==> src/rtl/reconfig_operand_recover_if.sv <==
// Request/result handshake bundle for reconfig_operand_recover.
// The master drives requests and the result ready; the slave returns the recovered result.
interface reconfig_operand_recover_if;
  localparam int unsigned YW = 9;
  localparam int unsigned AW = 8;

  logic          in_valid;
  logic          in_ready;
  logic [YW-1:0] y;
  logic [AW-1:0] b;
  logic          s0;
  logic          s1;
  logic          out_valid;
  logic          out_ready;
  logic [AW-1:0] a_out;
  logic          err;

  modport master (
    output in_valid, y, b, s0, s1, out_ready,
    input  in_ready, out_valid, a_out, err
  );

  modport slave (
    input  in_valid, y, b, s0, s1, out_ready,
    output in_ready, out_valid, a_out, err
  );
endinterface

==> src/rtl/reconfig_operand_recover.sv <==
// Recovers operand a = y - b with a bit-serial, LSB-first subtractor and
// optionally writes the in-range result into one of three operand registers.
module reconfig_operand_recover (
  input  logic                          clk,
  input  logic                          rst,
  reconfig_operand_recover_if.slave     bus,
  output logic [7:0]                    a1_q,
  output logic [7:0]                    a2_q,
  output logic [7:0]                    a3_q,
  output logic                          busy
);
  localparam int unsigned YW = 9;
  localparam int unsigned AW = 8;
  localparam int unsigned CW = 4;
  localparam logic [CW-1:0] LAST_BIT = CW'(YW - 1);

  typedef enum logic [1:0] {
    IDLE = 2'd0,
    CALC = 2'd1,
    DONE = 2'd2
  } state_t;

  state_t state_q, state_d;

  logic [YW-1:0] y_q;
  logic [YW-1:0] b_q;
  logic [1:0]    mode_q;
  logic          br_q;
  logic [CW-1:0] cnt_q;
  logic [YW-1:0] diff_q;
  logic          out_valid_q;
  logic          in_ready_q;
  logic [AW-1:0] a_out_q;
  logic          err_q;

  logic          accept_c;
  logic          last_c;
  logic          release_c;
  logic          d_c;
  logic          br_c;
  logic [YW-1:0] diff_c;
  logic          err_c;

  // One full-subtractor bit per CALC edge; operand registers shift right so bit 0 is current.
  assign d_c    = y_q[0] ^ b_q[0] ^ br_q;
  assign br_c   = (~y_q[0] & b_q[0]) | (~(y_q[0] ^ b_q[0]) & br_q);
  assign diff_c = diff_q | (YW'(d_c) << cnt_q);
  assign err_c  = diff_c[YW-1] | br_c;

  always_ff @(posedge clk) begin
    if (rst) state_q <= IDLE;
    else     state_q <= state_d;
  end

  always_comb begin
    state_d   = state_q;
    accept_c  = 1'b0;
    last_c    = 1'b0;
    release_c = 1'b0;
    case (state_q)
      IDLE: begin
        if (bus.in_valid) begin
          accept_c = 1'b1;
          state_d  = CALC;
        end
      end
      CALC: begin
        if (cnt_q == LAST_BIT) begin
          last_c  = 1'b1;
          state_d = DONE;
        end
      end
      DONE: begin
        if (bus.out_ready) begin
          release_c = 1'b1;
          state_d   = IDLE;
        end
      end
      default: state_d = IDLE;
    endcase
  end

  // Datapath, result and destination registers.
  always_ff @(posedge clk) begin
    if (rst) begin
      y_q         <= '0;
      b_q         <= '0;
      mode_q      <= '0;
      br_q        <= 1'b0;
      cnt_q       <= '0;
      diff_q      <= '0;
      out_valid_q <= 1'b0;
      in_ready_q  <= 1'b1;
      busy        <= 1'b0;
      a_out_q     <= '0;
      err_q       <= 1'b0;
      a1_q        <= '0;
      a2_q        <= '0;
      a3_q        <= '0;
    end else begin
      in_ready_q <= (state_d == IDLE);
      busy       <= (state_d != IDLE);
      if (accept_c) begin
        y_q    <= bus.y;
        b_q    <= {1'b0, bus.b};
        mode_q <= {bus.s0, bus.s1};
        br_q   <= 1'b0;
        cnt_q  <= '0;
        diff_q <= '0;
      end
      if (state_q == CALC) begin
        y_q    <= y_q >> 1;
        b_q    <= b_q >> 1;
        br_q   <= br_c;
        diff_q <= diff_c;
        cnt_q  <= cnt_q + CW'(1);
      end
      if (last_c) begin
        a_out_q     <= diff_c[AW-1:0];
        err_q       <= err_c;
        out_valid_q <= 1'b1;
        if (!err_c) begin
          case (mode_q)
            2'b00:   a1_q <= diff_c[AW-1:0];
            2'b01:   a2_q <= diff_c[AW-1:0];
            2'b10:   a3_q <= diff_c[AW-1:0];
            default: ;
          endcase
        end
      end
      if (release_c) out_valid_q <= 1'b0;
    end
  end

  assign bus.in_ready  = in_ready_q;
  assign bus.out_valid = out_valid_q;
  assign bus.a_out     = a_out_q;
  assign bus.err       = err_q;

endmodule
==> src/flat_wrapper.sv <==
// flat-port wrapper written by rule: the top's interface ports become plain ports
module reconfig_operand_recover_flat 
  (clk, rst, a1_q, a2_q, a3_q, busy, bus_in_valid, bus_y, bus_b, bus_s0, bus_s1, bus_out_ready, bus_in_ready, bus_out_valid, bus_a_out, bus_err);
  reconfig_operand_recover_if bus_i ();
  input  logic clk;
  input  logic rst;
  output logic [7:0] a1_q;
  output logic [7:0] a2_q;
  output logic [7:0] a3_q;
  output logic busy;
  input wire logic [$bits(bus_i.in_valid)-1:0] bus_in_valid;
  input wire logic [$bits(bus_i.y)-1:0] bus_y;
  input wire logic [$bits(bus_i.b)-1:0] bus_b;
  input wire logic [$bits(bus_i.s0)-1:0] bus_s0;
  input wire logic [$bits(bus_i.s1)-1:0] bus_s1;
  input wire logic [$bits(bus_i.out_ready)-1:0] bus_out_ready;
  output wire logic [$bits(bus_i.in_ready)-1:0] bus_in_ready;
  output wire logic [$bits(bus_i.out_valid)-1:0] bus_out_valid;
  output wire logic [$bits(bus_i.a_out)-1:0] bus_a_out;
  output wire logic [$bits(bus_i.err)-1:0] bus_err;
  assign bus_i.in_valid = bus_in_valid;
  assign bus_i.y = bus_y;
  assign bus_i.b = bus_b;
  assign bus_i.s0 = bus_s0;
  assign bus_i.s1 = bus_s1;
  assign bus_i.out_ready = bus_out_ready;
  assign bus_in_ready = bus_i.in_ready;
  assign bus_out_valid = bus_i.out_valid;
  assign bus_a_out = bus_i.a_out;
  assign bus_err = bus_i.err;
  reconfig_operand_recover u_core (.clk(clk), .rst(rst), .bus(bus_i), .a1_q(a1_q), .a2_q(a2_q), .a3_q(a3_q), .busy(busy));
endmodule
==> config.mk <==
export PLATFORM = ihp-sg13g2
export DESIGN_NAME = reconfig_operand_recover_flat
export DESIGN_NICKNAME = d
export VERILOG_FILES = /design/src/rtl/reconfig_operand_recover_if.sv /design/src/rtl/reconfig_operand_recover.sv /design/src/flat_wrapper.sv
export SDC_FILE = /design/constraint.sdc
export NUM_CORES = 1
export LEC_CHECK = 0
export BUFFER_PORTS_ARGS = -buffer_cell sg13g2_buf_2
export CELL_PAD_IN_SITES_DETAIL_PLACEMENT = 0
export CELL_PAD_IN_SITES_GLOBAL_PLACEMENT = 1
export CORE_ASPECT_RATIO = 0.6
export CORE_MARGIN = 18
export CORE_UTILIZATION = 41
export DETAILED_ROUTE_END_ITERATION = 8
export PLACE_DENSITY = 0.76
export SLEW_MARGIN = 15
export SYNTH_ARGS = -nofsm -noshare
export SYNTH_HDL_FRONTEND = slang
export SYNTH_SLANG_ARGS = --single-unit
==> constraint.sdc <==
create_clock -name clk -period 1 [get_ports clk]
set_input_delay 0.05 -clock clk [delete_from_list [all_inputs] [get_ports clk]]
set_output_delay 0.05 -clock clk [all_outputs]
set_load 0.05 [all_outputs]
**Yosys cells after proc, flatten, opt, wreduce, memory -nomap -nowiden**

Cells that the tools add are included.

- $add $sub $neg: 1
- Multipliers: 0
- Divide/modulo/power cells: 0
- Magnitude comparators: 0
- Equality and inequality tests: 5
- Shift operators: 1
- Mux-type cells: 20
- Bitwise gates (word level): 10
- Reductions and logical operators: 10

Operator list:

| operator | count |
|---|---|
| $mux 8 | 4 |
| $mux 9 | 2 |
| $or 9x9->9 | 1 |
| $reduce_and 3->1 | 3 |
| $shl 1x4->9 | 1 |
| $mux 1 | 8 |
| $mux 4 | 2 |
| $logic_not 2->1 | 3 |
| $mux 2 | 3 |
| $pmux 2 s3 | 1 |
| $add 4x1->4 const B | 1 |
| $eq 2x1->1 const B | 2 |
| $eq 2x2->1 const B | 2 |
| $eq 4x4->1 const B | 1 |
| $reduce_bool 2->1 | 2 |
| $reduce_or 2->1 | 2 |
| $not 1->1 | 3 |
| $and 1x1->1 | 2 |
| $or 1x1->1 | 2 |
| $xor 1x1->1 | 2 |

- Bits in registers: 71
- Bits in latches: 0
- Bits in writable memories: 0
- Memory bits (read-only): 0
- Bits of input ports: 23
- Output and inout bits: 36
- Logic and storage cells: 63
- Memories: 0

**Logic depth before layout (Yosys ltp)**

Gate-level depths: netlist (run 1).

- Word-level depth: 7
- Depth in mapped cells: 7
- Mapped depth without buffers: 4

**Worst setup path before layout (run 1)**

No wires, ideal clock.

- Path type: register to register
- Start: reg u_core.br_q
- End: reg u_core.a2_q[0]
- Arrival time: 953 ps
- Data required time: 862 ps
- Path slack: -90 ps
- Cell stages (with the launch flop): 6
- Buffers on the path: 1
- Clock period less this slack: 1090 ps
- Cell sequence: dfrbpq_1 -> xor2_1 -> xnor2_1 -> buf_8 -> a21oi_1 -> a221oi_1

- Word-level cells in the longest chain between the ends: 6

RTL lines:

| item | RTL line | RTL |
|---|---|---|
| start, declared | reconfig_operand_recover.sv:28 | `logic br_q;` |
| start signal, assigned | reconfig_operand_recover.sv:114 | `br_q <= br_c;` |
| $xor 1x1->1 | reconfig_operand_recover.sv:45 | `assign d_c = y_q[0] ^ b_q[0] ^ br_q;` |
| $shl 1x4->9 | reconfig_operand_recover.sv:47 | `assign diff_c = diff_q \| (YW'(d_c) << cnt_q);` |
| $or 9x9->9 | reconfig_operand_recover.sv:47 |  |
| $or 1x1->1 | reconfig_operand_recover.sv:48 | `assign err_c = diff_c[YW-1] \| br_c;` |
| $not 1->1 (no line) | -- |  |
| $reduce_and 3->1 (no line) | -- |  |
| end signal, assigned | reconfig_operand_recover.sv:125 | `2'b01: a2_q <= diff_c[AW-1:0];` |
| end, declared | reconfig_operand_recover.sv:8 | `output logic [7:0] a2_q,` |

Several ways; a longest one is shown, not always the timed one.
A chain may end at the register's enable or synchronous reset.

**Final worst setup path (run 1)**

- Start: reg u_core.cnt_q[0]
- End: reg u_core.a2_q[3]

- Word-level cells in the longest chain between the ends: 5

RTL lines:

| item | RTL line | RTL |
|---|---|---|
| start, declared | reconfig_operand_recover.sv:29 | `logic [CW-1:0] cnt_q;` |
| start signal, assigned | reconfig_operand_recover.sv:116 | `cnt_q <= cnt_q + CW'(1);` |
| branches (longest 5 deep; another with $eq 4x4->1) | -- |  |

Several ways; the timed one is not identified.

==> key figures, run 1 <==
Clock network
  • Root buf cell: buf_8
  • CTS sink count: 71
  • Worst-path clk slew: 0.03 ns
  • TritonCTS buffer count: 17
  • TritonCTS clock tree: done
  • H-tree Lvls: 4
  • Worst-case clock buffer depth: 2
  • Latest clock arrival within the worst-skew pair: 0.30 ns

Yosys
  • Top cells by instance count after synthesis: dfrbpq_1 (71), a21oi_1 (55), inv_1 (45)
  • Area fraction of the dominant cell type after synthesis: 53.8%
  • Top cells by area, synth: dfrbpq_1 (54%), a221oi_1 (8.8%), a21oi_1 (7.7%)
  • Cell with the most instances after synthesis: dfrbpq_1
  • Top_reg_cell synth: dfrbpq_1
  • Sequential fraction of the synthesis area: 53.8%
  • Yosys reg bits: 71
  • Syn avg cell area: 16.8 um2
  • Yosys cell types: 29
  • Cells after Synth: 384
  • Cell area after synthesis: 6470 um2
  • Yosys warnings: 1
  • Biggest area consumer among synthesized cells: dfrbpq_1

Worst setup path
  • CP endpoint: u_core.a2_q[3]
  • Crit path cell chain: or2_1 > nor4_2 > nand4_1 > buf_4 > a221oi_1
  • FF-to-FF End: u_core.a2_q[3]
  • CP Max Fanout: 8
  • Slowest cell on the critical path: nor4_2
  • Worst setup EP type: flip-flop
  • Critical path class: reg2reg
  • Critical path origin: u_core.cnt_q[0]
  • FF-to-FF path depth: 5
  • CP required: 1.14 ns
  • Crit-path max cell delay: 0.21 ns
  • Worst path arrival time: 1.29 ns
  • FF-to-FF Start: u_core.cnt_q[0]
  • Reg2reg setup slack: -0.14 ns
  • CP startpoint kind: flip-flop

Timing
  • Slew headroom: 92.1%
  • Pins Over Slew Limit: 0
  • Unrepaired setup endpoints after global routing: true
  • Final critical-path required period: 1.14 ns
  • Final Hold Fails: 0
  • Final-report setup violation count: 42
  • Clock skew: 0.00503 ns
  • Worst Tran Pin Value: 0.199 ns
  • Fmax: 875 MHz
  • Max-fanout violation count: 1
  • Post-route clock period utilization: 114%
  • WHS: 0.00968 ns
  • Worst Slack Setup Final: -0.142 ns

GRT
  • Largest net degree at the start of global routing: 17
  • Initial antenna violation count: 0
  • Gr usage total: 7.64%
  • Total gr overflow: 0
  • Vias in the first global route: 3671
  • First-pass GRT wire length: 22.7 mm

Power and ir drop
  • Combinational share of power: 8.6%
  • Clk pwr share: 43.0%
  • Leakage: 420 nW
  • Tot Pwr: 0.00817 W
  • Sequential power share: 48.4%
  • Pint: 0.00672 W
  • Power Density: 847 nW/um2
  • Net switching power: 0.00145 W
  • Worst IR Drop VDD: 16.9 mV
  • Switching Fraction: 17.7%

Layout
  • Diode count: 0
  • Fin cells: 634
  • Area delta synth->final: 49.3%
  • NumNets Final: 645
  • Layout cell share with drive strength beyond 1: 27.3%
  • Fin area: 9650 um2

Die
  • Core Area: 15300 um2
  • Io pins: 59
  • Die span in y: 133 um
  • Die area: 26400 um2
  • FP Rows: 25
  • Tapcell Cnt: 0
  • Chip width: 198 um
  • Initial Utilization: 42.3%

Route
  • Routed length on Metal2: 7.29 mm
  • WL/cell: 23.5 um
  • Top sig layer: Metal4
  • DRT antenna net count: 0
  • Vias per std cell: 5.33
  • TritonRoute pass-1 iters: 4
  • Vias: 3379
  • Final routed DRC violation total: 0
  • DR WL Metal3: 7.53 mm
  • Total wire length: 14.9 mm
  • WL Metal4: 90 um
  • Initial drt markers: 171

Status
  • Failing checks: fanout limit, setup timing
  • Outcome: finished, violations left

Place
  • Dpl cells: 572
  • Port-buffer cells: 58
  • Placed Area: 8010 um2
  • Final Wtd Congestion: 0.472
  • HPWL after DPL: 11.2 mm
  • Placement Setup Slack: -0.150 ns

Worst hold path
  • HP Start: bus_b[4]
  • Hold/Removal Path Class: in2reg

Job
  • Max-Cap Viols: 0
[metrics by stage]
stage                     util (%)  setup TNS [ns]
after global routing          63.2           -7.05
final                         63.2           -3.03
after global placement        52.4           -2.88
after floorplan                  -           -2.47
after detailed placement      52.4           -3.60
after CTS                     61.3           -3.09
[cell type report]
| type | instances | area (um2) |
|---|---|---|
| Tie cell | 71 | 515 |
| Sequential cell | 71 | 3490 |
| Fill cell | 808 | 5630 |
| Clock inverter | 9 | 49.0 |
| Timing Repair Buffer | 179 | 1970 |
| Inverter | 46 | 252 |
| Multi-Input combinational cell | 236 | 2590 |
| Clock buffer | 22 | 786 |
[timing repair]
action / 4_1_cts / 5_1_grt
resized for setup: 29 / 40
endpoints found under the hold margin: 19 / 0
pin swaps: 32 / 36
setup buffers: 4 / 10
endpoints found under the setup margin: 50 / 70
hold buffers: 18 / 0
[placed cells by master (no fill, tap or decap)]
master         synthesis  layout
mux2_1                 1       1
nor2_2                 0       3
nand2b_2               0       2
a221oi_1              39      39
a22oi_1                3       3
dlygate4sd3_1          0      18
nor3_2                 0      10
inv_1                 45      54
xnor2_1                2       2
tiehi                  1      71
a21oi_1               55      28
a21o_1                 3       3
buf_4                  4       8
nor2b_2                1       1
and2_1                 1       1
or3_1                  8       8
a21oi_2                0      27
buf_8                  8      15
dfrbpq_1              71      67
nand3b_1               1       1
nand2b_1               8       6
buf_1                 15      60
inv_2                  1       1
o21ai_1               30      30
xor2_1                 1       1
or2_1                  1       1
nor2_1                22      19
buf_2                  3      82
nand4_1                4       4
nand2_2                0       1
nand2_1               35      34
nor4_2                 1       1
buf_16                 0      18
nand3_1                1       1
nor2b_1                1       1
dfrbpq_2               0       4
nor3_1                18       8
[worst max-delay path: cells and delay by family (launching register included)]
kind,cells,cell delay (ns)
and+or+nand+nor,3,0.50
DFF,1,0.18
AOI/OAI and AO/OA,1,0.18
buffers and inverters,1,0.13
[cell families (layout without fill, tap and decap cells)]
family / count (synthesis) / in the layout / synth area share, %
AO/OA/AOI/OAI: 130 / 130 / 21.8
XOR/XNOR: 3 / 3 / 0.673
buffers and inverters: 76 / 256 / 9.82
flip-flops: 71 / 71 / 53.8
multiplexers: 1 / 1 / 0.281
other: 1 / 71 / 0.112
AND/OR/NAND/NOR: 102 / 102 / 13.6
[sequential cells by signal, indices dropped and copies added (netlist names)]
signal	cells
u_core.a1_q	8
u_core.a2_q	8
u_core.a3_q	8
u_core.b_q	8
u_core.br_q	1
u_core.bus.a_out	8
u_core.bus.err	1
u_core.bus.in_ready	1
u_core.bus.out_valid	1
u_core.busy	1
u_core.cnt_q	4
u_core.diff_q	9
u_core.mode_q	2
u_core.state_q	2
u_core.y_q	9
[worst min-delay path by stage]
stage / endpoint / cells past startpoint / slack [ns]
after floorplan: u_core.mode_q[0] / 2 / 0.16
after global placement: u_core.mode_q[1] / 3 / 0.23
after detailed placement: u_core.mode_q[0] / 3 / 0.22
after CTS: u_core.b_q[4] / 3 / 0.001
after global routing: u_core.b_q[4] / 3 / 0.001
final: u_core.b_q[4] / 3 / 0.01
[power groups by stage]
| stage | Clock, W | Combinational [W] | Sequential (W) |
|---|---|---|---|
| after detailed placement | 0 | 0.000537 | 0.00399 |
| after CTS | 0.00356 | 0.000605 | 0.00396 |
| after global routing | 0.00368 | 0.000764 | 0.00396 |
| after global placement | 0 | 0.000529 | 0.00399 |
| final | 0.00352 | 0.000700 | 0.00396 |
| after floorplan | 0 | 0.000347 | 0.00399 |
[metal layers]
| metal | vias up | GRT usage [%] |
|---|---|---|
| Metal5 | - | 0 |
| Metal1 | 1826 | - |
| Metal2 | 1526 | 16.5 |
| Metal4 | 0 | 0 |
| Metal3 | 27 | 14.3 |
Note: power is estimated with default switching activity, not from simulation.
==> inputs of run 2 (changes only) <==
- GPL_TIMING_DRIVEN: not set -> 0
==> run 2 against run 1 <==
The flow still finishes with violations (fanout limit, setup timing); clock power about the same; clock skew decreased by 0.0020 ns; global-route usage grew 0.67 points; critical endpoint is now u_core.a1_q[0]; largest cell class unchanged.
==> key figures, run 2 (same netlist as run 1, synthesis figures left out) <==
Layout
  • Biggest regs: u_core.diff_q (9), u_core.y_q (9)
  • Fin cells: 633 (-0.16%)
  • Area delta synth->final: 53.9%
  • Commonest non-fill, non-tap cells in the layout: buf_2 (80), tiehi (71), dfrbpq_1 (64)
  • Fillers: 747 (-7.5%)
  • Diode count: 0 (unchanged)
  • Area of the multi-input gates: 2640 um2 (+1.9%)
  • Commonest non-fill, non-tap cell in the layout: buf_2
  • FF/Latch Area: 3490 um2 (+0.16%)
  • Fin area: 9950 um2 (+3.1%)
  • Layout cell share with drive strength beyond 1: 30.6% (+3.4 points)
  • NumNets Final: 644 (-0.16%)

GRT
  • Total gr overflow: 0 (unchanged)
  • Vias in the first global route: 3670 (-0.027%)
  • Largest net degree at the start of global routing: 17 (unchanged)
  • Initial antenna violation count: 0 (unchanged)
  • First-pass GRT wire length: 24.3 mm (+7.1%)
  • Gr usage total: 8.31% (+0.67 points)

Place
  • Port-buffer cells: 57 (-1.7%)
  • Dpl cells: 538 (-5.9%)
  • HPWL after DPL: 11.4 mm (+1.4%)
  • Placement Setup Slack: -0.492 ns (-0.342 ns)
  • Placed Area: 7700 um2 (-4.0%)
  • Final Wtd Congestion: 0.472 (-0.13%)

Die
  • FP Rows: 25 (unchanged)
  • Die area: 26400 um2 (unchanged)
  • Die span in y: 133 um (unchanged)
  • Core Area: 15300 um2 (unchanged)
  • Chip width: 198 um (unchanged)
  • Initial Utilization: 42.3% (unchanged)
  • Io pins: 59 (unchanged)
  • Tapcell Cnt: 0 (unchanged)

Timing
  • Final Hold Fails: 0 (unchanged)
  • Worst Tran Pin Value: 0.251 ns (+0.0525 ns)
  • Worst Slack Setup Final: -0.268 ns (-0.126 ns)
  • Clock skew: 0.00301 ns (-0.00202 ns)
  • Post-route clock period utilization: 127% (+13 points)
  • WHS: 0.0143 ns (+0.00466 ns)
  • Slew headroom: 90.0% (-2.1 points)
  • Pins Over Slew Limit: 0 (unchanged)
  • Final-report setup violation count: 56 (+33%)
  • Final critical-path required period: 1.27 ns (+0.126 ns)
  • Unrepaired setup endpoints after global routing: true
  • Max-fanout violation count: 1 (unchanged)
  • Fmax: 788 MHz (-9.9%)

Worst hold path
  • Hold/Removal Path Class: in2reg
  • Min-Delay Endpoint: u_core.b_q[6]
  • Cells on Worst Hold Path: 3 (unchanged)
  • HP Start: bus_b[6]

Worst setup path
  • CP Max Fanout: 8 (unchanged)
  • CP required: 1.16 ns (+0.02 ns)
  • Critical path class: reg2reg
  • FF-to-FF End: u_core.a1_q[0]
  • FF-to-FF path depth: 7 (+2)
  • Worst setup EP type: flip-flop
  • CP startpoint kind: flip-flop
  • Reg2reg setup slack: -0.27 ns (-0.13 ns)
  • Worst path arrival time: 1.42 ns (+0.13 ns)
  • FF-to-FF Start: u_core.cnt_q[0]

Clock network
  • Worst-path clk slew: 0.03 ns (about the same)
  • Latest clock arrival within the worst-skew pair: 0.30 ns (about the same)
  • Root buf cell: buf_8
  • CTS sink count: 71 (unchanged)
  • TritonCTS clock tree: done
  • H-tree Lvls: 4 (unchanged)
  • TritonCTS buffer count: 17 (unchanged)
  • Worst-case clock buffer depth: 2 (unchanged)

Power and ir drop
  • Worst IR Drop VDD: 13.4 mV (-21%)
  • Power Density: 835 nW/um2 (-1.4%)
  • Leakage: 419 nW (-0.21%)

Route
  • Vias: 3485 (+3.1%)
  • Initial drt markers: 201 (+18%)
  • Final routed DRC violation total: 0 (unchanged)
  • Vias per std cell: 5.51 (+3.3%)
  • DR WL Metal3: 8.24 mm (+9.4%)
  • Total wire length: 16.2 mm (+8.7%)
  • WL Metal4: 484 um (+440%)
  • TritonRoute pass-1 iters: 4 (unchanged)
  • DRT antenna net count: 0 (unchanged)
  • Routed length on Metal2: 7.46 mm (+2.3%)
  • WL/cell: 25.6 um (+8.8%)

Status
  • Failing checks: fanout limit, setup timing
  • Outcome: finished, violations left

Job
  • Max-Cap Viols: 0 (unchanged)
[run 2: changes by cell type in the layout (fill, tap and decap cells not counted), moves of 4 or more]
cell	before	now
buf_1	60	53
nor3_2	10	14
nor2_2	3	9
buf_16	18	22
buf_8	15	21
nor3_1	8	4
nor2_1	19	13
[run 2: how the worst max path moves through the flow]
stage | start | endpoint
after detailed placement | u_core.br_q | u_core.a1_q[5]
after global placement | u_core.b_q[0] | u_core.a2_q[5]
final | u_core.cnt_q[0] | u_core.a1_q[0]
after floorplan | u_core.br_q | u_core.a2_q[0]
after global routing | u_core.cnt_q[0] | u_core.a1_q[5]
after CTS | u_core.state_q[1] | u_core.a1_q[5]
[run 2: area by class of cell]
cell class              instances  share of cell area [%]
flip-flops and latches         71                    35.1
multi-input cells             236                    26.5
repair buffers                149                    17.5
clock buffers                  22                    7.89
tie cells                      71                    5.18
plain buffers                  29                    4.59
inverters                      46                    2.72
clock inverters                 9                   0.492
[run 2: timing repair]
item	4_1_cts	5_1_grt
hold buffers	18	0
setup endpoints to repair	68	71
pin swaps	35	38
gates resized for setup	79	58
setup buffers	31	23
hold endpoints to repair	19	0
[run 2: critical path, cell delays in order, from the launching register on]
cell and delay (ns):
dfrbpq_2 0.19, or2_1 0.14, nor4_2 0.21, buf_2 0.14, nand4_1 0.11, buf_4 0.14
buf_1 0.07, a221oi_1 0.12
[run 2: routing by layer]
| layer | up-vias | GRT usage, % | part of all wire [%] |
|---|---|---|---|
| Metal2 | 1567 | 17.7 | 46 |
| Metal3 | 87 | 15.5 | 51 |
| Metal1 | 1828 | - | - |
| Metal5 | - | 0 | 0.074 |
| Metal4 | 3 | 0.274 | 3.0 |
[run 2: stage by stage]
| step | util, % | total power [W] | TNS, ns |
|---|---|---|---|
| floorplan | - | 0.00434 | -2.47 |
| finish | 65.1 | 0.00831 | -7.57 |
| global route | 65.1 | 0.00855 | -10.60 |
| global placement | 49.1 | 0.00448 | -13.79 |
| CTS | 62.3 | 0.00826 | -8.38 |
| detailed placement | 50.4 | 0.00452 | -21.85 |
[run 2: report_power, final]
part	switching (W)	internal (W)
registers	0.0000176	0.00394
clock network	0.00104	0.00247
logic	0.000425	0.000416
total	0.00148	0.00683
==> inputs of run 3 (changes only) <==
- CORE_UTILIZATION: 41 -> 42
- CTS_BUF_LIST: not set -> sg13g2_buf_4 sg13g2_buf_8
- PLACE_DENSITY: 0.76 -> 0.77
==> run 3 against run 2 <==
The flow still finishes with violations (fanout limit, setup timing); wire length decreased by 6.7%; critical path depth decreased by 1; count of clock-buffer cells in the layout decreased by 5; hold slack improved by 0.031 ns; first-iteration DRC count decreased by 8.5%; non-clock buffer count decreased by 25; sequential cell count unchanged; via count decreased by 4.2%; highest routed layer unchanged; total power decreased by 18%; maximum frequency increased by 5.9%; sequential power about the same.
==> key figures, run 3 (same netlist as run 1, synthesis figures left out) <==
Power and ir drop
  • Tot Pwr: 0.00682 W (-18%)
  • Leakage: 430 nW (+2.6%)
  • Worst IR Drop VDD: 9.25 mV (-31%)
  • Power Density: 750 nW/um2 (-10%)

Timing
  • Unrepaired setup endpoints after global routing: true
  • Post-route clock period utilization: 120% (-7.1 points)
  • Clock skew: 0.00579 ns (+0.00278 ns)
  • Post-Route Setup TNS: -5.28 ns (+2.30 ns)
  • Worst Slack Setup Final: -0.197 ns (+0.0712 ns)
  • Max-fanout violation count: 1 (unchanged)
  • Slew headroom: 83.7% (-6.3 points)
  • Final critical-path required period: 1.20 ns (-0.0712 ns)
  • Pins Over Slew Limit: 0 (unchanged)
  • Final Hold Fails: 0 (unchanged)
  • Final-report setup violation count: 44 (-21%)
  • Fmax: 835 MHz (+5.9%)
  • Worst Tran Pin Value: 0.408 ns (+0.157 ns)

Worst setup path
  • Worst setup EP type: flip-flop
  • CP Max Fanout: 8 (unchanged)
  • Worst path buffer plus inverter count: 2 (-1)
  • Reg2reg setup slack: -0.20 ns (+0.07 ns)
  • Critical path class: reg2reg
  • Worst path arrival time: 1.28 ns (-0.14 ns)
  • CP required: 1.08 ns (-0.08 ns)
  • Crit-path max cell delay: 0.20 ns (about the same)
  • CP startpoint kind: flip-flop
  • Top delay family on crit path: simple AND/OR/NAND/NOR gates
  • Crit path cell chain: or2_1 > nor4_2 > buf_2 > nand4_1 > buf_4 > a221oi_1
  • Slowest cell on the critical path: dfrbpq_2

Route
  • Vias per std cell: 5.48 (-0.38%)
  • WL/cell: 24.8 um (-3.0%)
  • Vias: 3340 (-4.2%)
  • DR WL Metal3: 7.85 mm (-4.6%)
  • Final routed DRC violation total: 0 (unchanged)
  • Initial drt markers: 184 (-8.5%)
  • DRT antenna net count: 0 (unchanged)
  • Total wire length: 15.1 mm (-6.7%)
  • Routed length on Metal2: 6.98 mm (-6.3%)
  • TritonRoute pass-1 iters: 4 (unchanged)
  • WL Metal4: 269 um (-44%)

Clock network
  • Worst-case clock buffer depth: 2 (unchanged)
  • TritonCTS buffer count: 17 (unchanged)
  • Root buf cell: buf_8
  • Worst-path clk slew: 0.03 ns (about the same)
  • TritonCTS clock tree: done
  • CTS sink count: 71 (unchanged)
  • Latest clock arrival within the worst-skew pair: 0.23 ns (-0.07 ns)
  • H-tree Lvls: 4 (unchanged)

Die
  • Core Area: 15100 um2 (-1.2%)
  • Initial Utilization: 42.8% (+0.51 points)
  • Die area: 25900 um2 (-1.8%)
  • Die span in y: 132 um (-0.87%)
  • Chip width: 196 um (-0.98%)
  • FP Rows: 25 (unchanged)
  • Tapcell Cnt: 0 (unchanged)
  • Io pins: 59 (unchanged)

Layout
  • Commonest non-fill, non-tap cell in the layout: buf_2
  • Biggest regs: u_core.diff_q (9), u_core.y_q (9)
  • Area delta synth->final: 40.5%
  • NumNets Final: 619 (-3.9%)
  • Fillers: 843 (+13%)
  • Commonest non-fill, non-tap cells in the layout: buf_2 (74), tiehi (71), dfrbpq_1 (63)
  • FF/Latch Area: 3490 um2 (about the same)
  • Layout cell share with drive strength beyond 1: 27.8% (-2.9 points)
  • Diode count: 0 (unchanged)
  • Area of the multi-input gates: 2560 um2 (-3.0%)

Place
  • Port-buffer cells: 57 (unchanged)
  • Final Wtd Congestion: 0.487 (+3.2%)
  • HPWL after DPL: 11.3 mm (-0.81%)

Job
  • Max-Cap Viols: 0 (unchanged)

Status
  • Outcome: finished, violations left
  • Failing checks: fanout limit, setup timing

GRT
  • First-pass GRT wire length: 22.8 mm (-6.2%)
  • Gr usage total: 7.87% (-0.44 points)
  • Initial antenna violation count: 0 (unchanged)
  • Total gr overflow: 0 (unchanged)
  • Vias in the first global route: 3513 (-4.3%)
  • Largest net degree at the start of global routing: 17 (unchanged)

Worst hold path
  • Hold/Removal Path Class: in2reg
-- run 3: cell count changes in the layout (fill, tap and decap cells not counted), sizes merged --
cell and change:
buf -16, dlygate4sd3 -14, inv +6
-- run 3: timing repair --
action	4_1_cts	5_1_grt
gates resized for setup	65	43
pin swaps	33	16
endpoints found under the hold margin	4	0
hold buffers	4	0
setup buffers	25	17
endpoints found under the setup margin	68	71
-- run 3: path summary, 6_finish.rpt --
path,start,to,cells after the start
max reg2reg,u_core.cnt_q[0],u_core.a2_q[1],6
min,rst,u_core.bus.in_ready,2
min reg2reg,u_core.a3_q[3],u_core.a3_q[3],2
max,u_core.cnt_q[0],u_core.a2_q[1],6
-- run 3: metal layers --
| metal | vias to the layer above | GRT usage, % | share of wire, % |
|---|---|---|---|
| Metal2 | 1516 | 16.9 | 46 |
| Metal1 | 1774 | - | - |
| Metal5 | - | 0 | 0.026 |
| Metal3 | 48 | 14.8 | 52 |
| Metal4 | 2 | 0.0349 | 1.8 |
-- run 3: final cells by class --
class / count / share of cell area (%)
inverter: 46 / 2.85
clock buffer: 17 / 4.41
tie: 71 / 5.67
multi-input combinational: 236 / 28.2
sequential: 71 / 38.4
buffer: 28 / 4.59
timing repair buffer: 125 / 14.9
clock inverter: 15 / 0.898
-- run 3: power by group --
| group | internal [W] | switching, W |
|---|---|---|
| clock network | 0.00128 | 0.000843 |
| logic | 0.000347 | 0.000391 |
| registers | 0.00394 | 0.0000207 |
-- run 3: stage by stage --
stage | setup WS (ns) | utilization (%) | instance area, um2 | hold WS (ns) | cells
2_1_floorplan | -0.0751 | - | 6980 | 0.156 | 454
3_3_place_gp | -0.299 | 49.7 | 7500 | 0.239 | 511
3_5_place_dp | -0.505 | 51.0 | 7700 | 0.235 | 538
4_1_cts | -0.284 | 58.4 | 8830 | 0.0405 | 598
5_1_grt | -0.326 | 60.2 | 9090 | 0.0371 | 609
6_report | -0.197 | 60.2 | 9090 | 0.0449 | 609
